This run uses the ASAP7 PDK with modified .lib files. The gates' delay, capacitance and power values were changed, so the results differ from those of the original ASAP7. The other PDK files (.lef, .gds, wire RC) are unchanged.

--- src/rtl/a500_ram_pkg.sv ---
// rtl/a500_ram_pkg.sv - shared types and defaults for the A500 SRAM arbiter
package a500_ram_pkg;

    localparam int WAIT_STATES_DEF  = 1;
    localparam int STARVE_LIMIT_DEF = 4;
    localparam int CNT_W            = 4;

    typedef enum logic [2:0] {
        ST_IDLE,
        ST_CPU_ACC,
        ST_CPU_ACK,
        ST_DMA_ACC,
        ST_DMA_ACK
    } arb_state_e;

endpackage

--- src/rtl/bus_sync.sv ---
// rtl/bus_sync.sv - two-stage synchronizer for asynchronous bus strobes
module bus_sync #(
    parameter int WIDTH = 1
) (
    input  logic             clk_i,
    input  logic             rst_i,
    input  logic [WIDTH-1:0] d_i,
    output logic [WIDTH-1:0] q_o
);

    logic [WIDTH-1:0] meta_q;
    logic [WIDTH-1:0] sync_q;

    always_ff @(posedge clk_i or posedge rst_i) begin
        if (rst_i) begin
            meta_q <= '0;
            sync_q <= '0;
        end else begin
            meta_q <= d_i;
            sync_q <= meta_q;
        end
    end

    assign q_o = sync_q;

endmodule

--- src/rtl/ram_arbiter.sv ---
// rtl/ram_arbiter.sv - shares one SRAM between the 68000 bus and the IDE DMA engine
module ram_arbiter import a500_ram_pkg::*; #(
    parameter int WAIT_STATES  = WAIT_STATES_DEF,
    parameter int STARVE_LIMIT = STARVE_LIMIT_DEF
) (
    input  logic       CLK,
    input  logic       RST,
    input  logic       cpu_sel,
    input  logic       AS,
    input  logic       UDS,
    input  logic       LDS,
    input  logic       RW,
    input  logic       dma_req,
    input  logic       dma_rw,
    input  logic [1:0] dma_be,
    output logic       dma_ack,
    output logic       ram_ce,
    output logic       ram_oe,
    output logic [1:0] ram_we,
    output logic       addr_sel,
    output logic       dtack
);

    localparam logic [CNT_W-1:0] LAST_CYC   = CNT_W'(WAIT_STATES + 1);
    localparam logic [CNT_W-1:0] STARVE_MAX = CNT_W'(STARVE_LIMIT);

    arb_state_e       state_q, state_d;
    logic [CNT_W-1:0] cyc_q, cyc_d;
    logic [CNT_W-1:0] starve_q, starve_d;
    logic             rd_q, rd_d;
    logic [1:0]       mask_q, mask_d;
    logic             rdy_q;
    logic             as_sync;
    logic             cpu_req;
    logic             grant_cpu, grant_dma;

    logic             ram_ce_q, ram_ce_d;
    logic             ram_oe_q, ram_oe_d;
    logic [1:0]       ram_we_q, ram_we_d;
    logic             addr_sel_q, addr_sel_d;
    logic             dtack_q, dtack_d;
    logic             dma_ack_q, dma_ack_d;

    bus_sync #(.WIDTH(1)) u_as_sync (
        .clk_i (CLK),
        .rst_i (RST),
        .d_i   (AS),
        .q_o   (as_sync)
    );

    assign cpu_req = as_sync & cpu_sel;

    // rdy_q holds off grants for one edge after reset so DMA cannot win on the first edge
    always_ff @(posedge CLK or posedge RST) begin
        if (RST) begin
            state_q    <= ST_IDLE;
            cyc_q      <= '0;
            starve_q   <= '0;
            rd_q       <= 1'b1;
            mask_q     <= 2'b00;
            rdy_q      <= 1'b0;
            ram_ce_q   <= 1'b0;
            ram_oe_q   <= 1'b0;
            ram_we_q   <= 2'b00;
            addr_sel_q <= 1'b0;
            dtack_q    <= 1'b0;
            dma_ack_q  <= 1'b0;
        end else begin
            state_q    <= state_d;
            cyc_q      <= cyc_d;
            starve_q   <= starve_d;
            rd_q       <= rd_d;
            mask_q     <= mask_d;
            rdy_q      <= 1'b1;
            ram_ce_q   <= ram_ce_d;
            ram_oe_q   <= ram_oe_d;
            ram_we_q   <= ram_we_d;
            addr_sel_q <= addr_sel_d;
            dtack_q    <= dtack_d;
            dma_ack_q  <= dma_ack_d;
        end
    end

    always_comb begin
        state_d    = state_q;
        cyc_d      = cyc_q;
        starve_d   = starve_q;
        rd_d       = rd_q;
        mask_d     = mask_q;
        addr_sel_d = addr_sel_q;
        grant_cpu  = 1'b0;
        grant_dma  = 1'b0;
        case (state_q)
            ST_IDLE: begin
                cyc_d = '0;
                if (rdy_q) begin
                    grant_dma = dma_req && (!cpu_req || starve_q == STARVE_MAX);
                    grant_cpu = cpu_req && !grant_dma;
                end
                if (grant_cpu) begin
                    state_d    = ST_CPU_ACC;
                    rd_d       = RW;
                    mask_d     = {UDS, LDS};
                    addr_sel_d = 1'b0;
                    if (!dma_req) begin
                        starve_d = '0;
                    end else if (starve_q != STARVE_MAX) begin
                        starve_d = starve_q + 1'b1;
                    end
                end else if (grant_dma) begin
                    state_d    = ST_DMA_ACC;
                    rd_d       = dma_rw;
                    mask_d     = dma_be;
                    addr_sel_d = 1'b1;
                    starve_d   = '0;
                end else if (!dma_req) begin
                    starve_d = '0;
                end
            end
            ST_CPU_ACC: begin
                if (!as_sync) begin
                    state_d = ST_IDLE;
                end else if (cyc_q == LAST_CYC) begin
                    state_d = ST_CPU_ACK;
                end else begin
                    cyc_d = cyc_q + 1'b1;
                end
            end
            ST_CPU_ACK: begin
                if (!as_sync) begin
                    state_d = ST_IDLE;
                end
            end
            ST_DMA_ACC: begin
                if (cyc_q == LAST_CYC) begin
                    state_d = ST_DMA_ACK;
                end else begin
                    cyc_d = cyc_q + 1'b1;
                end
            end
            ST_DMA_ACK: begin
                state_d = ST_IDLE;
            end
            default: begin
                state_d = ST_IDLE;
            end
        endcase
    end

    // Outputs are decoded from the next state so the registered copies line up with state_q
    always_comb begin
        ram_ce_d  = (state_d == ST_CPU_ACC) || (state_d == ST_DMA_ACC);
        ram_oe_d  = ram_ce_d && rd_d;
        ram_we_d  = (ram_ce_d && !rd_d && cyc_d != '0) ? mask_d : 2'b00;
        dtack_d   = (state_d == ST_CPU_ACK);
        dma_ack_d = (state_d == ST_DMA_ACK);
    end

    assign ram_ce   = ram_ce_q;
    assign ram_oe   = ram_oe_q;
    assign ram_we   = ram_we_q;
    assign addr_sel = addr_sel_q;
    assign dtack    = dtack_q;
    assign dma_ack  = dma_ack_q;

endmodule

--- config.mk ---
export PLATFORM = asap7
export DESIGN_NAME = ram_arbiter
export DESIGN_NICKNAME = d
export VERILOG_FILES = /design/src/rtl/a500_ram_pkg.sv /design/src/rtl/bus_sync.sv /design/src/rtl/ram_arbiter.sv
export SDC_FILE = /design/constraint.sdc
export NUM_CORES = 1
export LEC_CHECK = 0
export ABC_AREA = 1
export BUFFER_PORTS_ARGS = -buffer_cell BUFx2_ASAP7_75t_R
export CAP_MARGIN = 0
export CORE_ASPECT_RATIO = 0.6
export CORE_UTILIZATION = 50
export CORNER = TC
export CTS_CLUSTER_SIZE = 28
export DETAILED_ROUTE_END_ITERATION = 16
export PLACE_DENSITY = 0.7
export REMOVE_ABC_BUFFERS = 1
export SYNTH_ARGS = -nofsm -noshare
export SYNTH_HDL_FRONTEND = slang
export SYNTH_SLANG_ARGS = --single-unit
export TC_NLDM_LIB_FILES = /design/modified/asap7sc7p5t_AO_RVT_TT_nldm_211120.lib /design/modified/asap7sc7p5t_INVBUF_RVT_TT_nldm_220122.lib /design/modified/asap7sc7p5t_OA_RVT_TT_nldm_211120.lib /design/modified/asap7sc7p5t_SIMPLE_RVT_TT_nldm_211120.lib /design/modified/asap7sc7p5t_SEQ_RVT_TT_nldm_220123.lib
--- constraint.sdc ---
# times in ps, capacitances in fF
create_clock -name CLK -period 335 [get_ports CLK]
set_clock_uncertainty 10 [all_clocks]
set_input_delay 67 -clock CLK [delete_from_list [all_inputs] [get_ports CLK]]
set_output_delay 67 -clock CLK [all_outputs]
set_load 2 [all_outputs]
--- asap7_excerpts/config.mk ---
# From asap7/config.mk (excerpt)
# A value set with ?= is a default, which the design's own settings replace.
export DONT_USE_CELLS          = *x1p*_ASAP7* *xp*_ASAP7*
export DONT_USE_CELLS          += SDF* ICG*
export MIN_ROUTING_LAYER       ?= M2
export MIN_CLK_ROUTING_LAYER   ?= M4
export MAX_ROUTING_LAYER       ?= M7
--- asap7_excerpts/tech.lef ---
# From asap7/lef/asap7_tech_1x_201209.lef (excerpt)
LAYER M1
  TYPE ROUTING ;
  DIRECTION VERTICAL ;
  PITCH 0.036 ;
  WIDTH 0.018 ;
END M1
LAYER M2
  TYPE ROUTING ;
  DIRECTION HORIZONTAL ;
  WIDTH 0.018 ;
  PITCH 0.045 0.036 ;
END M2
LAYER M3
  TYPE ROUTING ;
  DIRECTION VERTICAL ;
  PITCH 0.036 ;
  WIDTH 0.018 ;
END M3
LAYER M4
  TYPE ROUTING ;
  DIRECTION HORIZONTAL ;
  PITCH 0.048 ;
  WIDTH 0.024 ;
END M4
LAYER M5
  TYPE ROUTING ;
  DIRECTION VERTICAL ;
  PITCH 0.048 ;
  WIDTH 0.024 ;
END M5
LAYER M6
  TYPE ROUTING ;
  DIRECTION HORIZONTAL ;
  PITCH 0.064 ;
  WIDTH 0.032 ;
END M6
LAYER M7
  TYPE ROUTING ;
  DIRECTION VERTICAL ;
  PITCH 0.064 ;
  WIDTH 0.032 ;
  TYPE ROUTING ;
  DIRECTION VERTICAL ;
END M7
# From asap7/lef/asap7sc7p5t_28_R_1x_220121a.lef (excerpt)
SITE asap7sc7p5t
  CLASS CORE ;
  SIZE 0.054 BY 0.270 ;
END asap7sc7p5t
--- asap7_excerpts/setRC.tcl ---
# From asap7/setRC.tcl (excerpt)
# Resistance in kohm and capacitance in fF, per um of wire. Final timing uses extracted values instead.
set_layer_rc -layer M2 -resistance 4.62311E-02 -capacitance 1.84542E-01
set_layer_rc -layer M3 -resistance 3.63251E-02 -capacitance 1.53955E-01
set_layer_rc -layer M4 -resistance 2.03083E-02 -capacitance 1.89434E-01
set_layer_rc -layer M5 -resistance 1.93005E-02 -capacitance 1.71593E-01
set_layer_rc -layer M6 -resistance 1.18619E-02 -capacitance 1.76146E-01
set_layer_rc -layer M7 -resistance 1.25311E-02 -capacitance 1.47030E-01
set_wire_rc -signal -resistance 3.23151E-02 -capacitance 1.73323E-01
set_wire_rc -clock -resistance 5.13971E-02 -capacitance 1.44549E-01
--- asap7_excerpts/modified/cells.lib ---
/* modified .lib (not the original values) */
/* An excerpt, not the whole library; the values are the modified ones that the flow read. It holds,
   for a selection of cell families, the type with the most instances after synthesis of run 1. It
   also covers part of the worst setup path after layout of run 1. Delay tables are given for some
   arcs of that path, cut to the rows and columns near its slews and loads. Further tables are
   examples, with their first few index points only. Units and nominal conditions, the same in each
   file, are given once. Everything else is left out. */
/* /design/modified/asap7sc7p5t_AO_RVT_TT_nldm_211120.lib (modified) */
library (asap7sc7p5t_AO_RVT_TT_nldm_211120) {
  delay_model : table_lookup;
  capacitive_load_unit (1,ff);
  leakage_power_unit : "1pW";
  time_unit : "1ps";
  voltage_unit : "1V";
  input_threshold_pct_fall : 50;
  input_threshold_pct_rise : 50;
  nom_voltage : 0.7;
  output_threshold_pct_fall : 50;
  output_threshold_pct_rise : 50;
  slew_lower_threshold_pct_fall : 10;
  slew_lower_threshold_pct_rise : 10;
  slew_upper_threshold_pct_fall : 90;
  slew_upper_threshold_pct_rise : 90;
  lu_table_template (delay_template_7x7_x1) {
    variable_1 : input_net_transition;
    variable_2 : total_output_net_capacitance;
  }
  power_lut_template (power_template_7x7_x1) {
    variable_1 : input_transition_time;
    variable_2 : total_output_net_capacitance;
  }
  cell (AOI21x1_ASAP7_75t_R) {
    area : 0.11664;
    leakage_power () {
      value : 285.658;
    }
    pin (Y) {
      direction : output;
      function : "(!A1 * !B) + (!A2 * !B)";
      max_capacitance : 23.04;
      timing () {
        related_pin : "A1";
        timing_sense : negative_unate;
        timing_type : combinational;
        cell_rise (delay_template_7x7_x1) {
          index_1 ("5, 10, 20");
          index_2 ("0.36, 0.72, 1.44");
          values ( \
            "7.15487, 8.49292, 11.064", \
            "8.24699, 9.57235, 12.1588", \
            "9.8765, 11.472, 14.3462" \
          );
        }
      }
      internal_power () {
        related_pin : "B";
        when : "(!A1 * !A2)";
        rise_power (power_template_7x7_x1) {
          index_1 ("5, 10, 20");
          index_2 ("0.36, 0.72");
          values ( \
            "0.393168, 0.399286", \
            "0.384264, 0.391873", \
            "0.383858, 0.383763" \
          );
        }
      }
    }
    pin (A1) {
      direction : input;
      capacitance : 1.25715;
    }
    pin (A2) {
      direction : input;
      capacitance : 1.08852;
    }
    pin (B) {
      direction : input;
      capacitance : 1.28184;
    }
  }
}
/* /design/modified/asap7sc7p5t_INVBUF_RVT_TT_nldm_220122.lib (modified) */
library (asap7sc7p5t_INVBUF_RVT_TT_nldm_211120) {
  lu_table_template (delay_template_7x7_x1) {
    variable_1 : input_net_transition;
    variable_2 : total_output_net_capacitance;
  }
  power_lut_template (power_template_7x7_x1) {
    variable_1 : input_transition_time;
    variable_2 : total_output_net_capacitance;
  }
  cell (BUFx2_ASAP7_75t_R) {
    area : 0.0729;
    pin (Y) {
      direction : output;
      function : "A";
      max_capacitance : 92.16;
      timing () {
        related_pin : "A";
        timing_sense : positive_unate;
        timing_type : combinational;
        cell_rise (delay_template_7x7_x1) {
          index_1 ("20, 40");
          index_2 ("1.44, 2.88");
          values ( \
            "29.0921, 33.4246", \
            "36.1941, 40.6624" \
          );
        }
      }
    }
    pin (A) {
      direction : input;
      capacitance : 0.78539;
    }
  }
  cell (BUFx6f_ASAP7_75t_R) {
    area : 0.1458;
    leakage_power () {
      value : 712.133;
    }
    pin (Y) {
      direction : output;
      function : "A";
      max_capacitance : 184.32;
    }
    pin (A) {
      direction : input;
      capacitance : 1.76822;
    }
  }
  cell (INVx1_ASAP7_75t_R) {
    area : 0.04374;
    leakage_power () {
      value : 106.922;
    }
    pin (Y) {
      direction : output;
      function : "!A";
      max_capacitance : 46.08;
      internal_power () {
        related_pin : "A";
        rise_power (power_template_7x7_x1) {
          index_1 ("5, 10");
          index_2 ("0.72, 1.44, 2.88");
          values ( \
            "0.198169, 0.203354, 0.206857", \
            "0.189466, 0.194358, 0.195856" \
          );
        }
      }
    }
    pin (A) {
      direction : input;
      capacitance : 0.799707;
    }
  }
  cell (INVx2_ASAP7_75t_R) {
    area : 0.05832;
    pin (Y) {
      direction : output;
      function : "!A";
      max_capacitance : 92.16;
      timing () {
        related_pin : "A";
        timing_sense : negative_unate;
        timing_type : combinational;
        cell_rise (delay_template_7x7_x1) {
          index_1 ("20, 40, 80");
          index_2 ("1.44, 2.88, 5.76");
          values ( \
            "10.8493, 14.5228, 20.3649", \
            "14.5715, 19.6818, 27.255", \
            "19.6244, 26.6977, 37.3383" \
          );
        }
      }
    }
    pin (A) {
      direction : input;
      capacitance : 1.53872;
    }
  }
}
/* /design/modified/asap7sc7p5t_OA_RVT_TT_nldm_211120.lib (modified) */
library (asap7sc7p5t_OA_RVT_TT_nldm_211120) {
  lu_table_template (delay_template_7x7_x1) {
    variable_1 : input_net_transition;
    variable_2 : total_output_net_capacitance;
  }
  cell (OA21x2_ASAP7_75t_R) {
    area : 0.10206;
    leakage_power () {
      value : 286.293;
    }
    pin (Y) {
      direction : output;
      function : "(A1 * B) + (A2 * B)";
      max_capacitance : 92.16;
      timing () {
        related_pin : "A1";
        timing_sense : positive_unate;
        timing_type : combinational;
        cell_rise (delay_template_7x7_x1) {
          index_1 ("5, 10");
          index_2 ("1.44, 2.88");
          values ( \
            "28.1868, 33.115", \
            "30.2191, 35.144" \
          );
        }
      }
    }
    pin (A1) {
      direction : input;
      capacitance : 0.809839;
    }
    pin (A2) {
      direction : input;
      capacitance : 0.853941;
    }
    pin (B) {
      direction : input;
      capacitance : 0.836075;
    }
  }
}
/* /design/modified/asap7sc7p5t_SIMPLE_RVT_TT_nldm_211120.lib (modified) */
library (asap7sc7p5t_SIMPLE_RVT_TT_nldm_211120) {
  lu_table_template (delay_template_7x7_x1) {
    variable_1 : input_net_transition;
    variable_2 : total_output_net_capacitance;
  }
  cell (AND2x2_ASAP7_75t_R) {
    area : 0.08748;
    leakage_power () {
      value : 187.233;
    }
    pin (Y) {
      direction : output;
      function : "(A * B)";
      max_capacitance : 92.16;
      timing () {
        related_pin : "A";
        timing_sense : positive_unate;
        timing_type : combinational;
        cell_rise (delay_template_7x7_x1) {
          index_1 ("5, 10, 20");
          index_2 ("1.44, 2.88");
          values ( \
            "16.4821, 19.5214", \
            "17.5095, 20.5397", \
            "19.4677, 22.4926" \
          );
        }
      }
    }
    pin (A) {
      direction : input;
      capacitance : 0.744322;
    }
    pin (B) {
      direction : input;
      capacitance : 0.810536;
    }
  }
  cell (NAND2x1_ASAP7_75t_R) {
    area : 0.08748;
    leakage_power () {
      value : 164.224;
    }
    pin (Y) {
      direction : output;
      function : "(!A) + (!B)";
      max_capacitance : 46.08;
      timing () {
        related_pin : "A";
        timing_sense : negative_unate;
        timing_type : combinational;
        cell_rise (delay_template_7x7_x1) {
          index_1 ("5, 10, 20");
          index_2 ("0.72, 1.44, 2.88");
          values ( \
            "13.3865, 17.2103, 24.6684", \
            "15.5993, 19.5487, 26.9819", \
            "20.3184, 24.1933, 31.7186" \
          );
        }
      }
    }
    pin (A) {
      direction : input;
      capacitance : 1.01989;
    }
    pin (B) {
      direction : input;
      capacitance : 1.02004;
    }
  }
  cell (NOR2x1_ASAP7_75t_R) {
    area : 0.08748;
    leakage_power () {
      value : 219.108;
    }
    pin (Y) {
      direction : output;
      function : "(!A * !B)";
      max_capacitance : 46.08;
      timing () {
        related_pin : "A";
        timing_sense : negative_unate;
        timing_type : combinational;
        cell_rise (delay_template_7x7_x1) {
          index_1 ("5, 10, 20");
          index_2 ("0.72, 1.44, 2.88");
          values ( \
            "9.97086, 12.985, 18.923", \
            "11.5862, 14.6242, 20.593", \
            "14.151, 17.5314, 23.5323" \
          );
        }
      }
    }
    pin (A) {
      direction : input;
      capacitance : 1.15156;
    }
    pin (B) {
      direction : input;
      capacitance : 1.16976;
    }
  }
  cell (OR4x1_ASAP7_75t_R) {
    area : 0.10206;
    leakage_power () {
      value : 150.117;
    }
    pin (Y) {
      direction : output;
      function : "(A) + (B) + (C) + (D)";
      max_capacitance : 46.08;
      timing () {
        related_pin : "A";
        timing_sense : positive_unate;
        timing_type : combinational;
        cell_rise (delay_template_7x7_x1) {
          index_1 ("5, 10, 20");
          index_2 ("0.72, 1.44");
          values ( \
            "14.8461, 18.2184", \
            "16.7105, 20.0669", \
            "19.9169, 23.2752" \
          );
        }
      }
    }
    pin (A) {
      direction : input;
      capacitance : 0.91811;
    }
    pin (B) {
      direction : input;
      capacitance : 0.849857;
    }
    pin (C) {
      direction : input;
      capacitance : 0.843577;
    }
    pin (D) {
      direction : input;
      capacitance : 0.873537;
    }
  }
  cell (TIEHIx1_ASAP7_75t_R) {
    area : 0.04374;
    leakage_power () {
      value : 2.27977;
    }
    pin (H) {
      direction : output;
      function : "1";
    }
  }
  cell (XNOR2x1_ASAP7_75t_R) {
    area : 0.17496;
    leakage_power () {
      value : 350.845;
    }
    pin (Y) {
      direction : output;
      function : "(A * B) + (!A * !B)";
      max_capacitance : 46.08;
      timing () {
        related_pin : "A";
        timing_sense : positive_unate;
        timing_type : combinational;
        when : "B";
        cell_rise (delay_template_7x7_x1) {
          index_1 ("5, 10, 20");
          index_2 ("0.72, 1.44, 2.88");
          values ( \
            "24.2066, 26.9354, 31.2898", \
            "26.0093, 28.6182, 33.0726", \
            "29.9406, 32.5364, 37.043" \
          );
        }
      }
    }
    pin (A) {
      direction : input;
      capacitance : 2.0666;
    }
    pin (B) {
      direction : input;
      capacitance : 2.06224;
    }
  }
}
/* /design/modified/asap7sc7p5t_SEQ_RVT_TT_nldm_220123.lib (modified) */
library (asap7sc7p5t_SEQ_RVT_TT_nldm_220123) {
  lu_table_template (delay_template_7x7) {
    variable_1 : input_net_transition;
    variable_2 : total_output_net_capacitance;
  }
  power_lut_template (passive_power_template_7x1) {
    variable_1 : input_transition_time;
  }
  cell (DFFASRHQNx1_ASAP7_75t_R) {
    area : 0.37908;
    leakage_power () {
      value : 756.014;
    }
    pin (QN) {
      direction : output;
      function : "IQN";
      max_capacitance : 46.08;
      timing () {
        related_pin : "CLK";
        timing_sense : non_unate;
        timing_type : rising_edge;
        cell_fall (delay_template_7x7) {
          index_1 ("40, 80");
          index_2 ("2.88, 5.76, 11.52");
          values ( \
            "86.551, 101.464, 125.481", \
            "95.6761, 110.594, 134.614" \
          );
        }
      }
    }
    pin (CLK) {
      direction : input;
      capacitance : 0.472157;
      internal_power () {
        when : "(!D * !RESETN * !SETN * !QN)";
        rise_power (passive_power_template_7x1) {
          index_1 ("5, 10");
          values ( \
            "0.288375, 0.285237" \
          );
        }
      }
    }
    pin (D) {
      direction : input;
      capacitance : 0.572913;
    }
    pin (RESETN) {
      direction : input;
      capacitance : 0.754586;
    }
    pin (SETN) {
      direction : input;
      capacitance : 1.10104;
    }
    ff (IQN,IQNN) {
      clear : "!SETN";
      clocked_on : "CLK";
      next_state : "!D";
      preset : "!RESETN";
    }
  }
}
Results with the modified .lib:
## Cells and area after synthesis of run 1, for the excerpt's cell types

Cells by type:

| cell type | number | area (µm²) |
|---|---|---|
| INVx1 | 40 | 1.750 |
| DFFASRHQNx1 | 22 | 8.340 |
| AOI21x1 | 14 | 1.633 |
| AND2x2 | 13 | 1.137 |
| NAND2x1 | 12 | 1.050 |
| NOR2x1 | 6 | 0.525 |
| OA21x2 | 2 | 0.204 |
| INVx2 | 2 | 0.117 |
| XNOR2x1 | 1 | 0.175 |
| BUFx6f | 1 | 0.146 |
| OR4x1 | 1 | 0.102 |
| TIEHIx1 | 1 | 0.044 |
| other types (9) | 26 | 2.989 |
| all cells | 141 | 18.210 |

## Cell delays on the worst setup path of the routed design of run 1

Extracted parasitics: loads include the wires, and delays are computed at the effective capacitance, not at the whole load.

- Path type: register to output
- Launch clock arrival: 67.4 ps

Arc by arc:

| cell type | arc | transitions | wire delay to the input (ps) | input transition (ps) | fanout | load (fF) | cell delay (ps) | output arrival (ps) |
|---|---|---|---|---|---|---|---|---|
| DFFASRHQNx1 | CLK to QN | rise to fall | 0.0 | 50.5 | 5 | 5.66 | 102.9 | 170.3 |
| INVx2 | A to Y | fall to rise | 0.7 | 64.0 | 3 | 3.18 | 24.8 | 195.9 |
| BUFx2 | A to Y | rise to rise | 0.1 | 29.1 | 1 | 2.14 | 34.4 | 230.4 |

- Data arrival time: 230.5 ps
- Data required time: 258.0 ps
- Path slack: 27.5 ps

Results with the modified .lib:
==> run summary, run 1 <==
Simple-gate share of the synthesized area - 21.2%
Adder-cell share of the synthesized area - 0%
Starting Density - 51.4%
Fill cells - 196
Cell Area, Synth - 18.2 um^2
Min Hold Slack - 7.43 ps
Synth warn - 1
Yosys top cell by area - DFFASRHQNx1
Port-buffer cells - 17
Maximum clock path buffer count - 2
Internal power - 0.000203 W
Clock Root Buffer - BUFx2
Sequential area share after synthesis - 45.8%
Most frequent cells in the layout - 40 x INVx1, 23 x TIEHIx1, 22 x DFFASRHQNx1, 21 x BUFx2, 14 x AOI21x1
Die outline area - 65.4 um^2
Ratio of cells with drive above 1 in the final layout - 23.2%
HPWL Detailed - 250 um
Yosys top cell area share - 45.8%
Min Tclk post-route - 308 ps
Top cells by area, synth - DFFASRHQNx1 46%, INVx1 9.6%, AOI21x1 9.0%
Clk slew on worst S/H paths - 50 ps
Net load switching power - 0.000145 W
DR vias - 1219
Initial DRC Count - 31
Compound-cell area share of the yosys netlist - 19.9%
Worst Hold Class - primary input to register
Hold path start - AS
Core Area - 35.4 um^2
Syn Area/Cell - 0.129 um^2
Reg-to-reg critical path startpoint - dma_ack
Leakage power - 28.2 nW
GR Layer Usage M2 - 15.3%
# DRC - 0
Grt ovf - 0
RSZ-0062 raised after global routing - false
CP Capture Type - output port
Main combinational cell family by area after synthesis - simple AND/OR/NAND/NOR gates
Num ports - 18
Number of buffers created by CTS - 3
Rel. slew slack - 40.0%
Routing usage on M4 - 3.18%
Top_reg_cell synth - DFFASRHQNx1
Setup crit start kind - register
Flops & latches, synth - 22
Commonest non-fill, non-tap cell in the layout - INVx1
Die X-Extent - 9.79 um
Crit-path max FO - 5
Vias in the first global route - 1157
Unique masters post-synth - 21
DR vias/cell - 5.57
Non-Filler Instances - 219
Post-CTS Resized - 0
Antenna Diode Count - 0
Routed len/inst - 1.39 um
CTS tree - built
Maximum clock rate - 3.25 GHz
GR Util All Layers - 6.32%
Slowest cell on the critical path - DFFASRHQNx1
WP buf/inv - 2
Mapped Cells - 141
Pre-Repair DR Iteration Count - 3
Final antenna-violating net count - 0
Worst VDD drop - 4.28 mV
First-pass GRT wire length - 515 um
P&R area growth vs syn - 19.5%
Worst Max-Slew Pin Slew - 192 ps
Global-route track usage on M3 - 11.4%
Clk pwr share - 14.1%
Status - completed
Nets - 197
FP Rows - 17
Max_cap viols - 0
H-tree depth - 1
Dpl cells - 214
Fin crit share - 91.8%
Final Setup Violations - 0
Busiest layer in global routing - M2
Post-synthesis xor/xnor area fraction - 1.84%
Crit path DAT - 231 ps
Setup Total Neg Slack - 0 ps
Fin. Hold Viols - 0
Cts hold-fix bufs - 1
Crit-path max cell delay - 103 ps
Post-CTS setup buffer count - 0
Die Span Y - 6.68 um
TritonCTS Sinks - 22
Final wirelength - 305 um
Critical path class - register to output port
Power per cell area - 16000 nW/um^2
Critical path cell sequence - INVx2 > BUFx2
WP data required - 258 ps
Synth async-reset ratio - 100%
Slew Viols, Final - 0
GPL Wtd Cong - 0.532
Crit path from - dma_ack
Comb power frac - 53.1%
Skew-Pair Late Insertion Delay - 67 ps
Register share of total power - 32.8%
Sw frac - 41.5%
CP top delay family - flip-flops
Largest net degree at the start of global routing - 23
-- cells in the mapped netlist, types with 2 or more instances --
library cell,n
AND3x1,8
AOI21x1,14
DFFASRHQNx1,22
NOR2x1,6
AO21x1,6
INVx1,40
AOI211x1,4
AND2x2,13
AOI22x1,3
INVx2,2
OA21x2,2
NAND2x1,12
-- logic make-up (layout without fill, tap and decap cells) --
group / Yosys count / in the layout
AO/OA/AOI/OAI: 30 / 30
XOR/XNOR: 2 / 2
AND/OR/NAND/NOR: 43 / 43
other: 1 / 23
flip-flops: 22 / 22
buffers and inverters: 43 / 65
-- cell type report --
| class | count | area (um^2) | share of cell area, % |
|---|---|---|---|
| Clock buffer | 4 | 0.335 | 1.54 |
| Multi-Input combinational cell | 75 | 7.81 | 35.9 |
| Sequential cell | 22 | 8.34 | 38.3 |
| Timing Repair Buffer | 19 | 1.40 | 6.43 |
| Tap cell | 34 | 0.991 | 4.56 |
| Tie cell | 23 | 1.01 | 4.62 |
| Inverter | 42 | 1.87 | 8.58 |
-- power by group through the flow --
stage | Sequential, W | Clock [W] | Combinational [W]
after floorplan | 0.000115 | 0 | 0.000153
after global placement | 0.000116 | 0 | 0.000183
after detailed placement | 0.000117 | 0 | 0.000184
after CTS | 0.000114 | 0.0000496 | 0.000185
after global routing | 0.000116 | 0.0000517 | 0.000193
final | 0.000114 | 0.0000491 | 0.000185
-- final timing paths --
kind	depth (start not counted)	end	slack, ps
setup reg to reg	6	ram_we[0]	31
hold / removal	2	u_as_sync.meta_q	7
min in group asynchronous	2	addr_sel	28
setup / recovery	2	dma_ack	27
hold reg to reg	1	u_as_sync.q_o	42
max in group asynchronous	2	rd_q	199
-- state kept, by name (all words and copies together), names as in the netlist --
signal	cells
mask_q	2
ram_oe	1
u_as_sync.q_o	1
starve_q	4
rdy_q	1
dtack	1
cyc_q	4
u_as_sync.meta_q	1
ram_we	2
addr_sel	1
rd_q	1
state_q	1
dma_ack	1
ram_ce	1
-- routing by layer --
layer / wire, um / vias up
M7: 0 / -
M6: 0 / 0
M5: 4 / 0
M4: 31 / 5
M3: 130 / 52
M2: 138 / 670
M1: - / 492
-- per-stage QoR --
step	area, um^2	utilization [%]	total power, W	worst slack, ps
after floorplan	19.0	-	0.000268	27.7
after global placement	21.3	60.2	0.000299	39.2
after detailed placement	21.3	60.2	0.000301	37.9
after CTS	21.8	61.4	0.000349	26.8
after global routing	21.8	61.4	0.000360	17.4
final	21.8	61.4	0.000348	27.5
No activity file was read; power rests on OpenSTA's default activity.
==> run 2, diff against run 1 <==
- BUFFER_PORTS_ARGS: -buffer_cell BUFx2_ASAP7_75t_R -> unset
- DONT_BUFFER_PORTS: unset -> 1
- PLACE_DENSITY: 0.7 -> 0.66
Results with the modified .lib:
==> run 2 against run 1 <==
Effect of this change: design area shrank 4.0%; clock-buffer cell count is the same; fmax shrank 2.2%; routed wire length shrank 4.6%; setup slack lost 6.9 ps; die area is the same.
==> run summary, run 2 (same netlist as run 1, synthesis figures left out) <==
DR vias/cell - 5.85
Maximum clock path buffer count - 2
Fin crit share - 93.9%
RSZ-0062 raised after global routing - false
FP Rows - 17
# DRC - 0
Port-buffer cells - 0
Setup crit start kind - register
Reg-to-reg critical path startpoint - ram_ce
Skew-Pair Late Insertion Delay - 69 ps
CTS tree - built
Critical path cell sequence - INVx2 > NAND2x1 > AOI21x1 > INVx1 > NOR2x1 > AOI21x1 > INVx1 > AND3x1 > BUFx2
TritonCTS Sinks - 22
Rel. slew slack - 40.5%
Worst r2r path cells - 9
P&R area growth vs syn - 14.7%
Dpl cells - 197
Worst VDD drop - 3.71 mV
Maximum clock rate - 3.18 GHz
Final Power - 0.000347 W
CP top delay family - flip-flops
Largest net degree at the start of global routing - 23
Die X-Extent - 9.79 um
Crit path from - ram_ce
Die outline area - 65.4 um^2
CP Capture Type - register
R2r setup slk - 21 ps
Final antenna-violating net count - 0
R2r endpoint - ram_oe
Worst Max-Slew Pin Slew - 190 ps
WP data required - 383 ps
Worst Hold Class - primary input to register
Critical path class - register to register
First-pass GRT wire length - 499 um
Status - completed
Non-Filler Instances - 206
Clock Root Buffer - BUFx2
DR vias - 1205
Grt ovf - 0
Setup Total Neg Slack - 0 ps
Min Hold Slack - 1.66 ps
Crit path depth - 9
Starting Density - 51.4%
Slew Viols, Final - 0
Vias in the first global route - 1096
Biggest regs - cyc_q (4), starve_q (4)
Crit-path max cell delay - 94 ps
Most frequent cells in the layout - 40 x INVx1, 23 x TIEHIx1, 22 x DFFASRHQNx1, 14 x AOI21x1, 13 x AND2x2
Core Area - 35.4 um^2
Post-CTS setup buffer count - 0
Nets - 184
Antenna Diode Count - 0
Pre-Repair DR Iteration Count - 2
GPL Wtd Cong - 0.499
H-tree depth - 1
WP buf/inv - 4
Initial DRC Count - 19
Final wirelength - 291 um
Worst Setup EP - ram_oe
Ratio of cells with drive above 1 in the final layout - 17.4%
Crit path DAT - 362 ps
GR Util All Layers - 6.18%
HPWL Detailed - 242 um
Cts hold-fix bufs - 5
Post-CTS Resized - 0
Power per cell area - 16600 nW/um^2
Fin. Hold Viols - 0
Slowest cell on the critical path - DFFASRHQNx1
Leakage power - 26.5 nW
Clk slew on worst S/H paths - 52 ps
Commonest non-fill, non-tap cell in the layout - INVx1
Hold path start - dma_be[1]
Final Setup Violations - 0
Number of buffers created by CTS - 3
Routed len/inst - 1.41 um
Num ports - 18
Min Tclk post-route - 314 ps
Fill cells - 207
Die Span Y - 6.68 um
Crit-path max FO - 5
Max_cap viols - 0
==> run 2: routing by layer <==
metal	global-route usage (%)	wire, um	up-vias
M1	-	-	466
M2	14.7	130	667
M3	11.1	121	65
M4	3.18	34	7
M5	1.46	5	0
M6	0	0	0
M7	0	0	-
==> run 2: how the worst min path moves through the flow <==
stage	endpoint	cells past startpoint
global placement	u_as_sync.q_o	1
global route	mask_q[1]	4
finish	mask_q[1]	4
CTS	mask_q[1]	4
detailed placement	u_as_sync.q_o	1
floorplan	u_as_sync.q_o	1
==> run 2: per-stage QoR <==
stage               cell area, um^2  util [%]  setup WS [ps]
floorplan                      19.0         -           27.7
global placement               20.1      56.7           30.2
detailed placement             20.1      56.7           29.1
CTS                            20.9      58.9           19.9
global route                   20.9      58.9           7.92
finish                         20.9      58.9           20.5
==> run 2: layout make-up <==
| class | count | area [um^2] | share of cell area [%] |
|---|---|---|---|
| Clock buffer | 4 | 0.423 | 2.02 |
| Inverter | 42 | 1.87 | 8.93 |
| Multi-Input combinational cell | 75 | 7.81 | 37.4 |
| Sequential cell | 22 | 8.34 | 39.9 |
| Tap cell | 34 | 0.991 | 4.75 |
| Tie cell | 23 | 1.01 | 4.82 |
| Timing Repair Buffer | 6 | 0.452 | 2.16 |
==> run 2: worst register-to-register path: cells and delay by family (launching register included) <==
kind / cells / stage delay, ps
buffers and inverters: 4 / 93
DFF: 1 / 94
and+or+nand+nor: 3 / 73
AOI/OAI and AO/OA: 2 / 35
==> run 2: power breakdown <==
| group | switching [W] | internal (W) | leakage (nW) | total (W) |
|---|---|---|---|---|
| Combinational | 0.0000998 | 0.0000744 | 16.4 | 0.000174 |
| Clock | 0.0000253 | 0.0000336 | 0.890 | 0.0000590 |
| Sequential | 0.0000174 | 0.0000962 | 9.26 | 0.000114 |
| Total | 0.000143 | 0.000204 | 26.5 | 0.000347 |
==> run 3, diff against run 2 <==
- CORE_UTILIZATION: 50 -> 57
- PLACE_DENSITY: 0.66 -> 0.73
Results with the modified .lib:
==> run 3 against run 2 <==
Effect of this change: worst hold slack improved by 0.57 ps; routed wire length down 6.2%; critical endpoint is now ram_we[1]; critical path depth is 3 lower; setup slack gained 8.8 ps; critical path type unchanged; sequential power is essentially flat; non-clock buffer count shrank 2; design area shrank 1.7%; first-iteration DRC count grew 47%; register-to-register slack better by 9 ps.
==> run summary, run 3 (same netlist as run 1, synthesis figures left out) <==
Final wirelength - 273 um
# DRC - 0
Critical path cell sequence - AND3x1 > NAND2x2 > AOI211x1 > NAND2x1 > AO21x1 > AOI211x1
Setup Total Neg Slack - 0 ps
Worst Hold Path Cells - 3
Vias in the first global route - 1090
Post-CTS Resized - 0
Routed len/inst - 1.37 um
Nets - 182
DR vias - 1151
Max_cap viols - 0
CP top delay family - flip-flops
Rel. slew slack - 41.8%
Critical path class - register to register
Initial DRC Count - 28
Slowest cell on the critical path - DFFASRHQNx1
Final antenna-violating net count - 0
DR vias/cell - 5.76
Maximum clock path buffer count - 2
Most frequent cells in the layout - 40 x INVx1, 23 x TIEHIx1, 22 x DFFASRHQNx1, 14 x AOI21x1, 13 x AND2x2
TritonCTS Sinks - 22
GR Util All Layers - 6.24%
Worst Hold Class - primary input to register
Clk slew on worst S/H paths - 47 ps
Final Setup Violations - 0
Crit path DAT - 342 ps
WP buf/inv - 0
CTS tree - built
Worst VDD drop - 3.68 mV
Hold path start - RW
Slew Viols, Final - 0
Status - completed
Worst Max-Slew Pin Slew - 186 ps
WHS Endpoint - ram_oe
R2r endpoint - ram_we[1]
Commonest non-fill, non-tap cell in the layout - INVx1
Setup crit start kind - register
Most frequent CP cell - AOI211x1
First-pass GRT wire length - 477 um
Die outline area - 59.3 um^2
Ratio of cells with drive above 1 in the final layout - 16.5%
Biggest regs - cyc_q (4), starve_q (4)
Reg-to-reg critical path startpoint - dma_ack
RSZ-0062 raised after global routing - false
FP Rows - 15
Clk pwr share - 14.5%
Die X-Extent - 9.30 um
Fin. Hold Viols - 0
Core Area - 29.3 um^2
Maximum clock rate - 3.27 GHz
Pre-Repair DR Iteration Count - 3
Antenna Diode Count - 0
CP Capture Type - register
HPWL Detailed - 227 um
Number of buffers created by CTS - 3
Register share of total power - 34.2%
Leakage power - 26.0 nW
Core Util, Final - 70.1%
Skew-Pair Late Insertion Delay - 67 ps
Num ports - 18
Sw frac - 42.0%
Fin crit share - 91.3%
Post-CTS setup buffer count - 0
Port-buffer cells - 0
WP data required - 371 ps
H-tree depth - 1
Starting Density - 62.1%
Internal power - 0.000193 W
Power per cell area - 16200 nW/um^2
Crit-path max FO - 5
Crit path depth - 6
Crit-path max cell delay - 100 ps
R2r setup slk - 29 ps
Min Tclk post-route - 306 ps
Die Span Y - 6.38 um
Comb power frac - 51.3%
Largest net degree at the start of global routing - 23
Grt ovf - 0
GPL Wtd Cong - 0.548
Fill cells - 171
Worst r2r path cells - 6
Net load switching power - 0.000139 W
P&R area growth vs syn - 12.8%
Clock Root Buffer - BUFx2
## run 3: through the flow
step	hold WS (ps)	total power [W]	instance area (um^2)	worst slack, ps	std cells
after floorplan	42.6	0.000268	19.0	27.7	162
after global routing	0.451	0.000345	20.5	18.0	200
after CTS	1.66	0.000334	20.5	30.8	200
after global placement	44.8	0.000285	20.0	39.8	193
final	2.24	0.000332	20.5	29.3	200
after detailed placement	45.5	0.000286	20.0	35.8	193
## run 3: how the worst max path moves through the flow
stage                  from          end  slack, ps
finish              dma_ack    ram_we[1]         29
detailed placement  dma_ack    ram_we[0]         36
floorplan           dma_ack  starve_q[3]         28
global placement    dma_ack    ram_we[1]         40
CTS                 dma_ack    ram_we[1]         31
global route        dma_ack    ram_we[1]         18
## run 3: layer usage
metal	vias to the layer above	track usage, %	wire (um)
M1	462	-	-
M2	609	15.4	118
M3	69	10.7	116
M4	11	3.08	30
M5	0	1.75	8
M6	0	0	0
M7	-	0	0
## run 3: layout make-up
type	instances	area [um^2]	area share, %
clock buffer	4	0.335	1.63
inverter	42	1.87	9.08
multi-input combinational	75	7.81	38.0
sequential	22	8.34	40.6
tap	30	0.875	4.26
tie	23	1.01	4.90
timing repair buffer	4	0.306	1.49
## run 3: worst reg2reg max path, delay by kind of cell (launching register included)
family          cells  stage delay, ps
flops               1             100
compound gates      3              75
simple gates        3             101
## run 3: power by group through the flow
stage	clock network (W)	registers, W	logic, W
2_1_floorplan	0	0.000115	0.000153
3_3_place_gp	0	0.000116	0.000168
3_5_place_dp	0	0.000117	0.000169
4_1_cts	0.0000490	0.000114	0.000171
5_1_grt	0.0000511	0.000115	0.000179
6_report	0.0000482	0.000114	0.000170
## run 3: timing repair
action / in CTS / in global routing
setup endpoints to repair: 0 / 0
hold buffers: 3 / 0
endpoints found under the hold margin: 3 / 0
